`src/rtl/oam_dma.sv`:
```
// oam_dma: OAM DMA engine behind a CPU register; copies LENGTH bytes from page {V,8'h00} into OAM.
// Build option OAM_DMA_RESTART_EN: a register write while busy restarts the transfer.
module oam_dma #(
    parameter logic [15:0] REG_ADDR    = 16'hff46,
    parameter logic [15:0] OAM_BASE    = 16'hfe00,
    parameter int unsigned LENGTH      = 160,
    parameter int unsigned START_DELAY = 1
) (
    input  logic        clockgb,
    input  logic        resetn,
    input  logic [15:0] address,
    input  logic [7:0]  indata,
    output logic [7:0]  outdata,
    input  logic        load,
    input  logic        store,
    output logic [15:0] dma_address,
    input  logic [7:0]  dma_rdata,
    output logic [7:0]  dma_wdata,
    output logic        dma_load,
    output logic        dma_store,
    output logic        busy
);
    typedef enum logic [1:0] {StIdle, StWait, StRead, StWrite} state_e;

    localparam logic [7:0] LastIdx = 8'(LENGTH - 1);
    localparam logic [3:0] DlyInit = 4'(START_DELAY);

    state_e     r_state;
    logic [7:0] r_src;
    logic [7:0] r_xfer_src;
    logic [7:0] r_idx;
    logic [3:0] r_dly;
    logic [7:0] r_outdata;
    logic       r_busy;
    logic       w_reg_wr;
    logic       w_reg_rd;
    logic       w_start;

    assign w_reg_wr = store && (address == REG_ADDR);
    assign w_reg_rd = load && (address == REG_ADDR);
`ifdef OAM_DMA_RESTART_EN
    assign w_start = w_reg_wr;
`else
    assign w_start = w_reg_wr && (r_state == StIdle);
`endif

    // r_xfer_src holds the page for the running transfer; r_src is the CPU-visible register.
    always_ff @(posedge clockgb or negedge resetn) begin
        if (!resetn) begin
            r_state    <= StIdle;
            r_src      <= 8'h00;
            r_xfer_src <= 8'h00;
            r_idx      <= 8'h00;
            r_dly      <= 4'h0;
            r_outdata  <= 8'h00;
            r_busy     <= 1'b0;
        end else begin
            r_outdata <= w_reg_rd ? r_src : 8'h00;
            if (w_reg_wr) begin
                r_src <= indata;
            end
            if (w_start) begin
                r_xfer_src <= indata;
                r_idx      <= 8'h00;
                r_dly      <= DlyInit;
                r_busy     <= 1'b1;
                r_state    <= (START_DELAY == 0) ? StRead : StWait;
            end else begin
                unique case (r_state)
                    StWait: begin
                        r_dly <= r_dly - 4'd1;
                        if (r_dly < 4'd2) begin
                            r_state <= StRead;
                        end
                    end
                    StRead: begin
                        r_state <= StWrite;
                    end
                    StWrite: begin
                        if (r_idx == LastIdx) begin
                            r_state <= StIdle;
                            r_busy  <= 1'b0;
                        end else begin
                            r_idx   <= r_idx + 8'd1;
                            r_state <= StRead;
                        end
                    end
                    default: begin
                        r_state <= StIdle;
                    end
                endcase
            end
        end
    end

    // 8-bit index never carries into the page byte, so the read address is a plain concat.
    always_comb begin
        dma_load    = 1'b0;
        dma_store   = 1'b0;
        dma_address = 16'h0000;
        dma_wdata   = 8'h00;
        unique case (r_state)
            StRead: begin
                dma_load    = 1'b1;
                dma_address = {r_xfer_src, r_idx};
            end
            StWrite: begin
                dma_store   = 1'b1;
                dma_address = OAM_BASE + {8'h00, r_idx};
                dma_wdata   = dma_rdata;
            end
            default: begin
                dma_load = 1'b0;
            end
        endcase
    end

    assign outdata = r_outdata;
    assign busy    = r_busy;

endmodule

```
`config.mk`:
```
export PLATFORM = ihp-sg13g2
export DESIGN_NAME = oam_dma
export DESIGN_NICKNAME = d
export VERILOG_FILES = /design/src/rtl/oam_dma.sv
export SDC_FILE = /design/constraint.sdc
export NUM_CORES = 1
export LEC_CHECK = 0
export ABC_AREA = 1
export BUFFER_PORTS_ARGS = -buffer_cell sg13g2_buf_2
export CORE_UTILIZATION = 46
export CTS_BUF_LIST = sg13g2_buf_16
export DETAILED_ROUTE_END_ITERATION = 10
export HOLD_SLACK_MARGIN = 0.15
export PLACE_DENSITY = 0.77
export SYNTH_ARGS = -nofsm -noshare
export SYNTH_HDL_FRONTEND = slang
export SYNTH_SLANG_ARGS = --single-unit
```
`constraint.sdc`:
```
create_clock -name clockgb -period 0.9 [get_ports clockgb]
set_input_delay 0.135 -clock clockgb [delete_from_list [all_inputs] [get_ports clockgb]]
set_output_delay 0.135 -clock clockgb [all_outputs]
set_load 0.02 [all_outputs]
```
==> results of run 1 <==
synthesized netlist by cell type, drive strengths merged:
library cell,instances
a21oi,2
nand2,53
nand3,16
a21o,7
nor3,5
dfrbpq,39
xor2,1
nand4,1
o21ai,20
inv,33
xnor2,4
nand2b,1
nand3b,2
buf,7
nor2,15
nor2b,19
state kept, by name, indices dropped and copies added (netlist names):
signal / count
busy: 1
outdata: 8
r_dly: 4
r_idx: 8
r_src: 8
r_state: 2
r_xfer_src: 8
worst reg2reg max path: stages (launching register included):
cell and delay (ns):
dfrbpq_2 0.20, buf_1 0.08, nor2_2 0.07, nand3_1 0.11, buf_2 0.14, buf_2 0.10, o21ai_1 0.13
layout make-up:
type	count	area [um2]
clock inverters	7	38.1
fillers	311	1770
repair buffers	125	1460
multi-input cells	146	1380
inverters	33	210
clock buffers	9	408
flip-flops and latches	39	1920
path summary, 6_finish.rpt:
| check | depth (start not counted) | endpoint |
|---|---|---|
| max reg2reg | 6 | r_xfer_src[3]$_DFFE_PN0P_ |
| max in group asynchronous | 2 | r_idx[7]$_DFFE_PN0P_ |
| min in group asynchronous | 1 | r_src[7]$_DFFE_PN0P_ |
| min | 3 | r_xfer_src[0]$_DFFE_PN0P_ |
| max | 6 | r_xfer_src[3]$_DFFE_PN0P_ |
| min reg2reg | 1 | outdata[2]$_DFF_PN0_ |
metrics by stage:
| step | TNS [ns] | worst slack [ns] | total power, mW | hold WS [ns] |
|---|---|---|---|---|
| 3_3_place_gp | -1.08 | -0.0633 | 2.44 | 0.263 |
| 2_1_floorplan | -0.0811 | -0.0264 | 2.35 | 0.232 |
| 5_1_grt | -3.55 | -0.166 | 4.59 | 0.166 |
| 3_5_place_dp | -1.71 | -0.103 | 2.44 | 0.264 |
| 4_1_cts | -0.350 | -0.0583 | 4.50 | 0.158 |
| 6_report | -0.618 | -0.0780 | 4.49 | 0.174 |
layer usage:
layer | up-vias | track usage, %
Metal5 | - | 0
Metal4 | 0 | 0.386
Metal3 | 43 | 11.4
Metal2 | 793 | 18.7
Metal1 | 997 | -
power breakdown:
group	switching, mW	total (mW)	internal (mW)
registers	0.0000379	2.31	2.31
clock network	0.586	2.06	1.47
logic	0.0515	0.120	0.0686
logic make-up after synthesis:
group                     Yosys count  synth area share [%]
and+or+nand+nor                   112                  26.9
DFF                                39                  54.9
xor gates and xnor gates            5                  2.09
buffers and inverters              40                  7.87
AOI/OAI and AO/OA                  29                  8.29
cell usage in the layout, fill, tap and decap left out:
cell type and count:
buf_2 68, nand2_1 38, dfrbpq_1 34, buf_1 29
inv_1 27, buf_8 21, o21ai_1 20, nor2b_1 16
nand3_1 16, nand2_2 15, inv_2 11, buf_16 10
nor2_2 9, a21o_1 7, nor2_1 6, buf_4 6
dfrbpq_2 5, xnor2_1 4, nor2b_2 3, nor3_1 3
inv_4 2, nor3_2 2, nand3b_1 2, nand2b_1 1
nand4_1 1, a21oi_2 1, xor2_1 1, a21oi_1 1
repair_timing:
| item | CTS | global route |
|---|---|---|
| setup buffers | 3 | 11 |
| endpoints found under the setup margin | 34 | 52 |
| resized for setup | 16 | 52 |
| hold buffers | 0 | 0 |
| pin swaps | 8 | 10 |
==> run_results.csv, run 1 <==
group,metric,value,unit
sta,worst_slack,-0.0780,ns
die,start_util,48.4,%
clocking,clk_path_buf_depth,2,
die,taps,0,
drt,wirelength_metal2,4.61,mm
critical_path,crit_path_frequent_cell,"buf_2",
critical_path,crit_fanout,5,
clocking,clk_pin_slew_worst_paths,0.02,ns
sta,setup_violations,25,
sta,tightest_slew,0.220,ns
place,gp_congestion,0.599,
drt,vias,1833,
logic_synthesis,synth_area,3480,um2
place,placed_cell_area,4450,um2
clocking,cts_tree,"done",
die,chipWidth,122,um
global_routing,grt_pass1_vias,1853,
die,core,7190,um2
critical_path,r2r-start,"r_state[1]$_DFFE_PN0P_",
place,port_buffers,70,
logic_synthesis,syn_area_per_cell,15.5,um2
clocking,cts-root-buf,"buf_16",
logic_synthesis,yosysSeqAreaShare,54.9,%
clocking,cts_buffers,9,
critical_path,crit_buf_inv,3,
critical_path,path_class,"flop to flop",
cells_and_area,layout.cells.non_filler,359,
sta,max_freq,1.02,GHz
power,p_leak,163,nW
outcome,outcome,"finished with violations",
power,powerDensity,830,nW/um2
critical_path,path_cells,"buf_1 -> nor2_2 -> nand3_1 -> buf_2 -> buf_2 -> o21ai_1",
clocking,htree_levels,3,
drt,dr.pass1.iters,4,
sta,drv_fanout,0,
drt,drt_wl_total,8.16,mm
critical_path,cp-start-kind,"flop",
logic_synthesis,synth_top_area_cell,"dfrbpq_1",
drt,viasPerCell,5.11,
die,core.rowCount,22,
sta,drv_slew,0,
global_routing,track_usage,7.38,%
logic_synthesis,yosys_warnings,1,
critical_path,cp.required,0.91,ns
die,die-area,14900,um2
logic_synthesis,synth-seq-cells,39,
cells_and_area,syn2layout_area_growth,55.5,%
drt,wl_metal3,3.33,mm
cells_and_area,fin_util,75.3,%
logic_synthesis,synth.area.top_cells,"dfrbpq_1 (55%), nand2_1 (10%), o21ai_1 (5.2%)",
sta,rsz0062_at_grt,"true",
global_routing,grt_max_degree,9,
cells_and_area,stdcell_area,5410,um2
drt,post_drt_wl_per_cell,22.7,um
global_routing,grt_pass1_wl,11.7,mm
clocking,clock-sinks,39,
hold_path,hold_path_class,"input port to flop",
critical_path,r2r_slack,-0.08,ns
drt,wl_metal4,220,um
sta,fin_crit_sh,109,%
sta,slew_headroom,91.2,%
drt,ant_nets,0,
cells_and_area,drive_above_1_share,42.6,%
place,dp_hpwl,5.69,mm
drt,drc_errors,0,
critical_path,crit_path_start,"r_state[1]$_DFFE_PN0P_",
drt,drt_iter0_markers,105,
drt,top_layer,"Metal4",
global_routing,grt-ovfl-total,0,
flow_run,maxCapViolCount,0,
critical_path,path_delay_family,"buffers and inverters",
outcome,violations,"negative setup slack",
place,placed_cells,329,
logic_synthesis,synth_cells,225,
global_routing,antenna_found_initial,0,
critical_path,crit_slowest_cell,"dfrbpq_2",
die,pin_count,71,
cells_and_area,fin_nets,390,
power,ir_drop,0.0116,V
sta,hold_violations,0,
die,die_h,122,um
sta,skew,0.00219,ns
critical_path,max_stage_delay,0.20,ns
logic_synthesis,synth.distinct_cells,22,
clocking,clk_latency,0.16,ns
logic_synthesis,synth_top_cell_area_share,54.9,%
logic_synthesis,syn_nets,261,
critical_path,critPathArrivalTime,0.99,ns
critical_path,end_kind,"flop",
sta,fin_crit,0.978,ns
hold_path,hp-start,"indata[0]",
cells_and_area,diodes,0,
(Power assumes the default switching activity.)
==> inputs of run 2 (changes only) <==
--- a/config.mk
+++ b/config.mk
@@ -7,11 +7,13 @@
 export LEC_CHECK = 0
 export ABC_AREA = 1
 export BUFFER_PORTS_ARGS = -buffer_cell sg13g2_buf_2
-export CORE_UTILIZATION = 46
+export CELL_PAD_IN_SITES_DETAIL_PLACEMENT = 2
+export CELL_PAD_IN_SITES_GLOBAL_PLACEMENT = 2
+export CORE_UTILIZATION = 28
 export CTS_BUF_LIST = sg13g2_buf_16
 export DETAILED_ROUTE_END_ITERATION = 10
 export HOLD_SLACK_MARGIN = 0.15
-export PLACE_DENSITY = 0.77
+export PLACE_DENSITY_LB_ADDON = 0.1
 export SYNTH_ARGS = -nofsm -noshare
 export SYNTH_HDL_FRONTEND = slang
 export SYNTH_SLANG_ARGS = --single-unit
==> constraint.sdc (replaced) <==
create_clock -name clockgb -period 0.85 [get_ports clockgb]
set_input_delay 0.1275 -clock clockgb [delete_from_list [all_inputs] [get_ports clockgb]]
set_output_delay 0.1275 -clock clockgb [all_outputs]
set_load 0.02 [all_outputs]
==> run_results.csv, run 2 (synthesis gave the netlist of run 1 again) <==
group,metric,value,unit
clocking,cts_tree,"done",
critical_path,r2r_slack,-0.11,ns
place,dp_slack,-0.185,ns
outcome,outcome,"finished with violations",
global_routing,grt-ovfl-total,0,
drt,drt_wl_total,8.79,mm
global_routing,grt_pass1_vias,2092,
critical_path,path_delay_family,"buffers and inverters",
critical_path,crit_cells,6,
drt,dr.pass1.iters,4,
critical_path,r2r-end,"r_idx[5]$_DFFE_PN0P_",
sta,skew,0.00216,ns
sta,tightest_slew,0.210,ns
sta,slew_headroom,91.6,%
critical_path,max_stage_delay,0.19,ns
drt,drt_iter0_markers,80,
sta,fin_crit_sh,114,%
place,dp_hpwl,6.89,mm
power,power,4.77,mW
sta,max_freq,1.04,GHz
hold_path,holdPathEnd,"r_src[5]$_DFFE_PN0P_",
sta,worst_slack,-0.115,ns
die,core.rowCount,29,
global_routing,track_usage,5.77,%
cells_and_area,diodes,0,
cells_and_area,syn2layout_area_growth,60.2,%
global_routing,grt_max_degree,9,
critical_path,path_cells,"buf_1 -> nand2_2 -> buf_2 -> buf_8 -> nor2b_1 -> buf_2",
critical_path,cp-start-kind,"flop",
power,p_leak,447,nW
cells_and_area,fillers,816,
drt,viasPerCell,4.89,
clocking,htree_levels,3,
critical_path,end_kind,"output port",
sta,fin_tns_setup,-2.75,ns
hold_path,hp-start,"indata[5]",
die,pin_count,71,
sta,fin_crit,0.965,ns
critical_path,path_class,"flop to output port",
critical_path,crit_fanout,8,
clocking,clk_path_buf_depth,2,
drt,ant_nets,0,
die,die_h,146,um
clocking,clk_latency,0.16,ns
drt,drc_errors,0,
cells_and_area,stdcell_area,5580,um2
drt,vias,1789,
cells_and_area,fin_nets,397,
critical_path,crit_slowest_cell,"dfrbpq_2",
critical_path,cp.required,0.72,ns
hold_path,hold_path_class,"input port to flop",
sta,rsz0062_at_grt,"true",
place,port_buffers,70,
die,core,12200,um2
flow_run,maxCapViolCount,0,
global_routing,grt_pass1_wl,13.8,mm
cells_and_area,drive_above_1_share,42.6,%
critical_path,critPathArrivalTime,0.84,ns
sta,setup_violations,42,
critical_path,crit_buf_inv,4,
drt,post_drt_wl_per_cell,24.0,um
place,placed_cell_area,4490,um2
critical_path,r2r-start,"r_idx[0]$_DFFE_PN0P_",
die,start_util,28.6,%
outcome,violations,"negative setup slack",
power,ir_drop,0.0376,V
sta,hold_violations,0,
critical_path,reg2reg_depth,7,
clocking,cts-root-buf,"buf_16",
die,chipWidth,146,um
power,powerDensity,855,nW/um2
cells_and_area,final_cell_mix,"buf_2 (65), nand2_1 (37), buf_1 (35)",
clocking,clk_pin_slew_worst_paths,0.02,ns
die,taps,0,
sta,drv_slew,0,
die,die-area,21500,um2
clocking,clock-sinks,39,
clocking,cts-hold-fix-buffers,0,
hold_path,whs_path_depth,3,
clocking,cts_buffers,9,
critical_path,crit_path_frequent_cell,"buf_2",
global_routing,antenna_found_initial,0,
place,gp_congestion,0.582,
cells_and_area,mostFrequentLayoutCell,"buf_2",
sta,drv_fanout,0,
[run 2: cell count changes in the layout (fill, tap and decap cells not counted), moves of 2 or more]
cell    change
buf_1       +6
buf_2       -3
buf_4       -2
buf_8       +5
inv_2       -2
nor2_1      -3
nor2_2      +3
[run 2: cell type report]
cell class | instances | area [um2] | share of cell area [%]
sequential | 39 | 1920 | 34.4
timing repair buffer | 132 | 1610 | 28.8
multi-input combinational | 146 | 1390 | 25.0
clock buffer | 9 | 408 | 7.32
inverter | 33 | 212 | 3.81
clock inverter | 7 | 38.1 | 0.683
[run 2: report_power, final]
group	internal, mW	total, mW	switching (mW)
Combinational	0.0708	0.126	0.0550
Clock	1.56	2.19	0.631
Sequential	2.45	2.45	0.0000402
[run 2: routing by layer]
layer   vias to the layer above  wire length [um]  GRT usage (%)
Metal4                        0                39              0
Metal5                        -                 0              0
Metal3                        6              3920           9.24
Metal2                      764              4840           14.4
Metal1                     1019                 -              -
[run 2: how the worst max path moves through the flow]
stage / start / slack [ns] / end
after floorplan: r_idx[1]$_DFFE_PN0P_ / -0.08 / r_idx[5]$_DFFE_PN0P_
after global placement: address[3] / -0.16 / r_idx[3]$_DFFE_PN0P_
after detailed placement: address[4] / -0.18 / r_idx[4]$_DFFE_PN0P_
after CTS: r_state[0]$_DFFE_PN0P_ / -0.13 / dma_wdata[5]
after global routing: r_idx[0]$_DFFE_PN0P_ / -0.24 / r_idx[5]$_DFFE_PN0P_
final: r_state[0]$_DFFE_PN0P_ / -0.11 / dma_wdata[5]
[run 2: per-stage QoR]
stage | util, % | cells | hold slack (ns)
after floorplan | - | 225 | 0.225
after global placement | 36.9 | 334 | 0.263
after detailed placement | 36.9 | 334 | 0.265
after CTS | 42.2 | 359 | 0.159
after global routing | 45.9 | 366 | 0.174
final | 45.9 | 366 | 0.169
[run 2: repair_timing]
item,CTS,global route
endpoints found under the setup margin,49,56
cloned,0,0
setup buffers,9,8
resized for setup,28,51
pin swaps,9,13
[run 2: tightest hold or removal path, cell delays in order]
cell,delay (ns)
buf_2,0.06
inv_1,0.05
o21ai_1,0.06
==> inputs of run 3 (changes only) <==
--- a/config.mk
+++ b/config.mk
@@ -7,9 +7,10 @@
 export LEC_CHECK = 0
 export ABC_AREA = 1
 export BUFFER_PORTS_ARGS = -buffer_cell sg13g2_buf_2
+export CAP_MARGIN = 20
 export CELL_PAD_IN_SITES_DETAIL_PLACEMENT = 2
 export CELL_PAD_IN_SITES_GLOBAL_PLACEMENT = 2
-export CORE_UTILIZATION = 28
+export CORE_UTILIZATION = 31
 export CTS_BUF_LIST = sg13g2_buf_16
 export DETAILED_ROUTE_END_ITERATION = 10
 export HOLD_SLACK_MARGIN = 0.15
==> constraint.sdc (replaced) <==
create_clock -name clockgb -period 1.1 [get_ports clockgb]
set_input_delay 0.165 -clock clockgb [delete_from_list [all_inputs] [get_ports clockgb]]
set_output_delay 0.165 -clock clockgb [all_outputs]
set_load 0.02 [all_outputs]
==> run_results.csv, run 3 (synthesis gave the netlist of run 1 again) <==
group,metric,value,unit
global_routing,top_usage_layer,"Metal2",
sta,slew_headroom,91.1,%
power,powerDensity,774,nW/um2
place,dp_slack,0.0142,ns
drt,dr.pass1.iters,3,
cells_and_area,diodes,0,
place,gp_congestion,0.571,
clocking,clock-sinks,39,
sta,fin_crit_sh,92.0,%
drt,drt_wl_total,7.96,mm
place,dp_hpwl,6.61,mm
clocking,cts_tree,"done",
critical_path,cp-start-kind,"flop",
cells_and_area,mostFrequentLayoutCell,"buf_2",
drt,viasPerCell,5.03,
cells_and_area,drive_above_1_share,31.3,%
place,placed_cell_area,4240,um2
global_routing,grt_pass1_vias,1978,
sta,hold_violations,0,
die,die_h,141,um
power,ir_drop,0.0118,V
clocking,clk_pin_slew_worst_paths,0.02,ns
clocking,clk_path_buf_depth,2,
power,p_leak,403,nW
global_routing,use_metal4,0,%
drt,post_drt_wl_per_cell,24.6,um
global_routing,grtUsagemetal3,9.31,%
drt,drc_errors,0,
sta,fin_crit,1.01,ns
global_routing,grt_pass1_wl,12.7,mm
sta,tightest_slew,0.224,ns
critical_path,cp.required,0.94,ns
global_routing,grt-ovfl-total,0,
clocking,cts_setup_buffers,0,
die,start_util,32.3,%
global_routing,track_usage,5.77,%
cells_and_area,syn2layout_area_growth,33.9,%
die,die-area,19900,um2
drt,drt_iter0_markers,85,
outcome,outcome,"finished, final reports clean",
hold_path,hold_path_class,"input port to flop",
cells_and_area,fin_nets,360,
drt,vias,1626,
sta,drv_fanout,0,
critical_path,end_kind,"output port",
critical_path,critPathArrivalTime,0.85,ns
clocking,cts-root-buf,"buf_16",
global_routing,antenna_found_initial,0,
sta,skew,0.00145,ns
sta,rsz0062_at_grt,"false",
sta,max_freq,0.989,GHz
flow_run,maxCapViolCount,0,
clocking,htree_levels,3,
critical_path,crit_fanout,8,
clocking,clk_latency,0.16,ns
place,port_buffers,70,
die,core.rowCount,27,
die,chipWidth,141,um
die,taps,0,
die,core,10800,um2
global_routing,grt_util_metal2,14.3,%
critical_path,path_class,"flop to output port",
clocking,cts_buffers,9,
sta,worst_slack,0.0885,ns
sta,setup_violations,0,
sta,fin_tns_setup,0,ns
sta,drv_slew,0,
global_routing,grt_max_degree,9,
cells_and_area,final_cell_mix,"buf_2 (80), nand2_1 (49), dfrbpq_1 (38)",
die,pin_count,71,
cells_and_area,stdcell_area,4660,um2
drt,ant_nets,0,
## run 3: cell types whose count changed in the layout (fill, tap and decap cells not counted), sizes merged
cell	change
inv	-6
buf	-37
## run 3: final timing paths
check                                            start                   end  slack, ns  cells after the start
worst max-delay path            r_state[1]$_DFFE_PN0P_          dma_wdata[7]       0.09                      4
min in group asynchronous                       resetn  r_src[4]$_DFFE_PN0P_       0.24                      1
worst min-delay path                         indata[0]  r_src[0]$_DFFE_PN0P_       0.20                      3
worst max register to register    r_idx[0]$_DFFE_PN0P_  r_idx[7]$_DFFE_PN0P_       0.10                      7
max in group asynchronous                       resetn  outdata[6]$_DFF_PN0_       0.51                      3
worst min register to register    r_src[6]$_DFFE_PN0P_  outdata[6]$_DFF_PN0_       0.27                      1
## run 3: where the power goes
part,total [mW],switching [mW],internal (mW)
clock,1.63,0.445,1.19
sequential,1.89,0.0000296,1.89
combinational,0.0844,0.0381,0.0462
## run 3: what timing repair did
| item | in CTS | in global routing |
|---|---|---|
| pin swaps | 0 | 1 |
| resized for setup | 1 | 1 |
| endpoints found under the setup margin | 4 | 2 |
| hold buffers | 0 | 0 |
| cloned | 0 | 0 |
## run 3: layer usage
| layer | part of all wire [%] | wire, um | up-vias |
|---|---|---|---|
| Metal4 | 0 | 0 | 0 |
| Metal2 | 54 | 4320 | 691 |
| Metal1 | - | - | 935 |
| Metal5 | 0 | 0 | - |
| Metal3 | 46 | 3640 | 0 |
## run 3: cell type report
class / instances / area (um2)
fillers: 721 / 6120
flip-flops and latches: 39 / 1910
multi-input cells: 146 / 1300
clock buffers: 9 / 408
inverters: 33 / 191
clock inverters: 1 / 5.44
repair buffers: 95 / 849
## run 3: metrics by stage
stage                     util (%)  std cells  hold WS [ns]  power (mW)
after floorplan                  -        225         0.257        1.92
after detailed placement      39.4        313         0.263        1.99
final                         43.2        323         0.202        3.61
after CTS                     43.2        323         0.197        3.64
after global routing          43.2        323         0.209        3.70
after global placement        39.4        313         0.262        1.99
## run 3: critical path, cell delays in order, from the launching register on
cell and delay (ns):
dfrbpq_2 0.23, nand2_2 0.10, buf_1 0.16, nor2b_1 0.09
buf_2 0.12
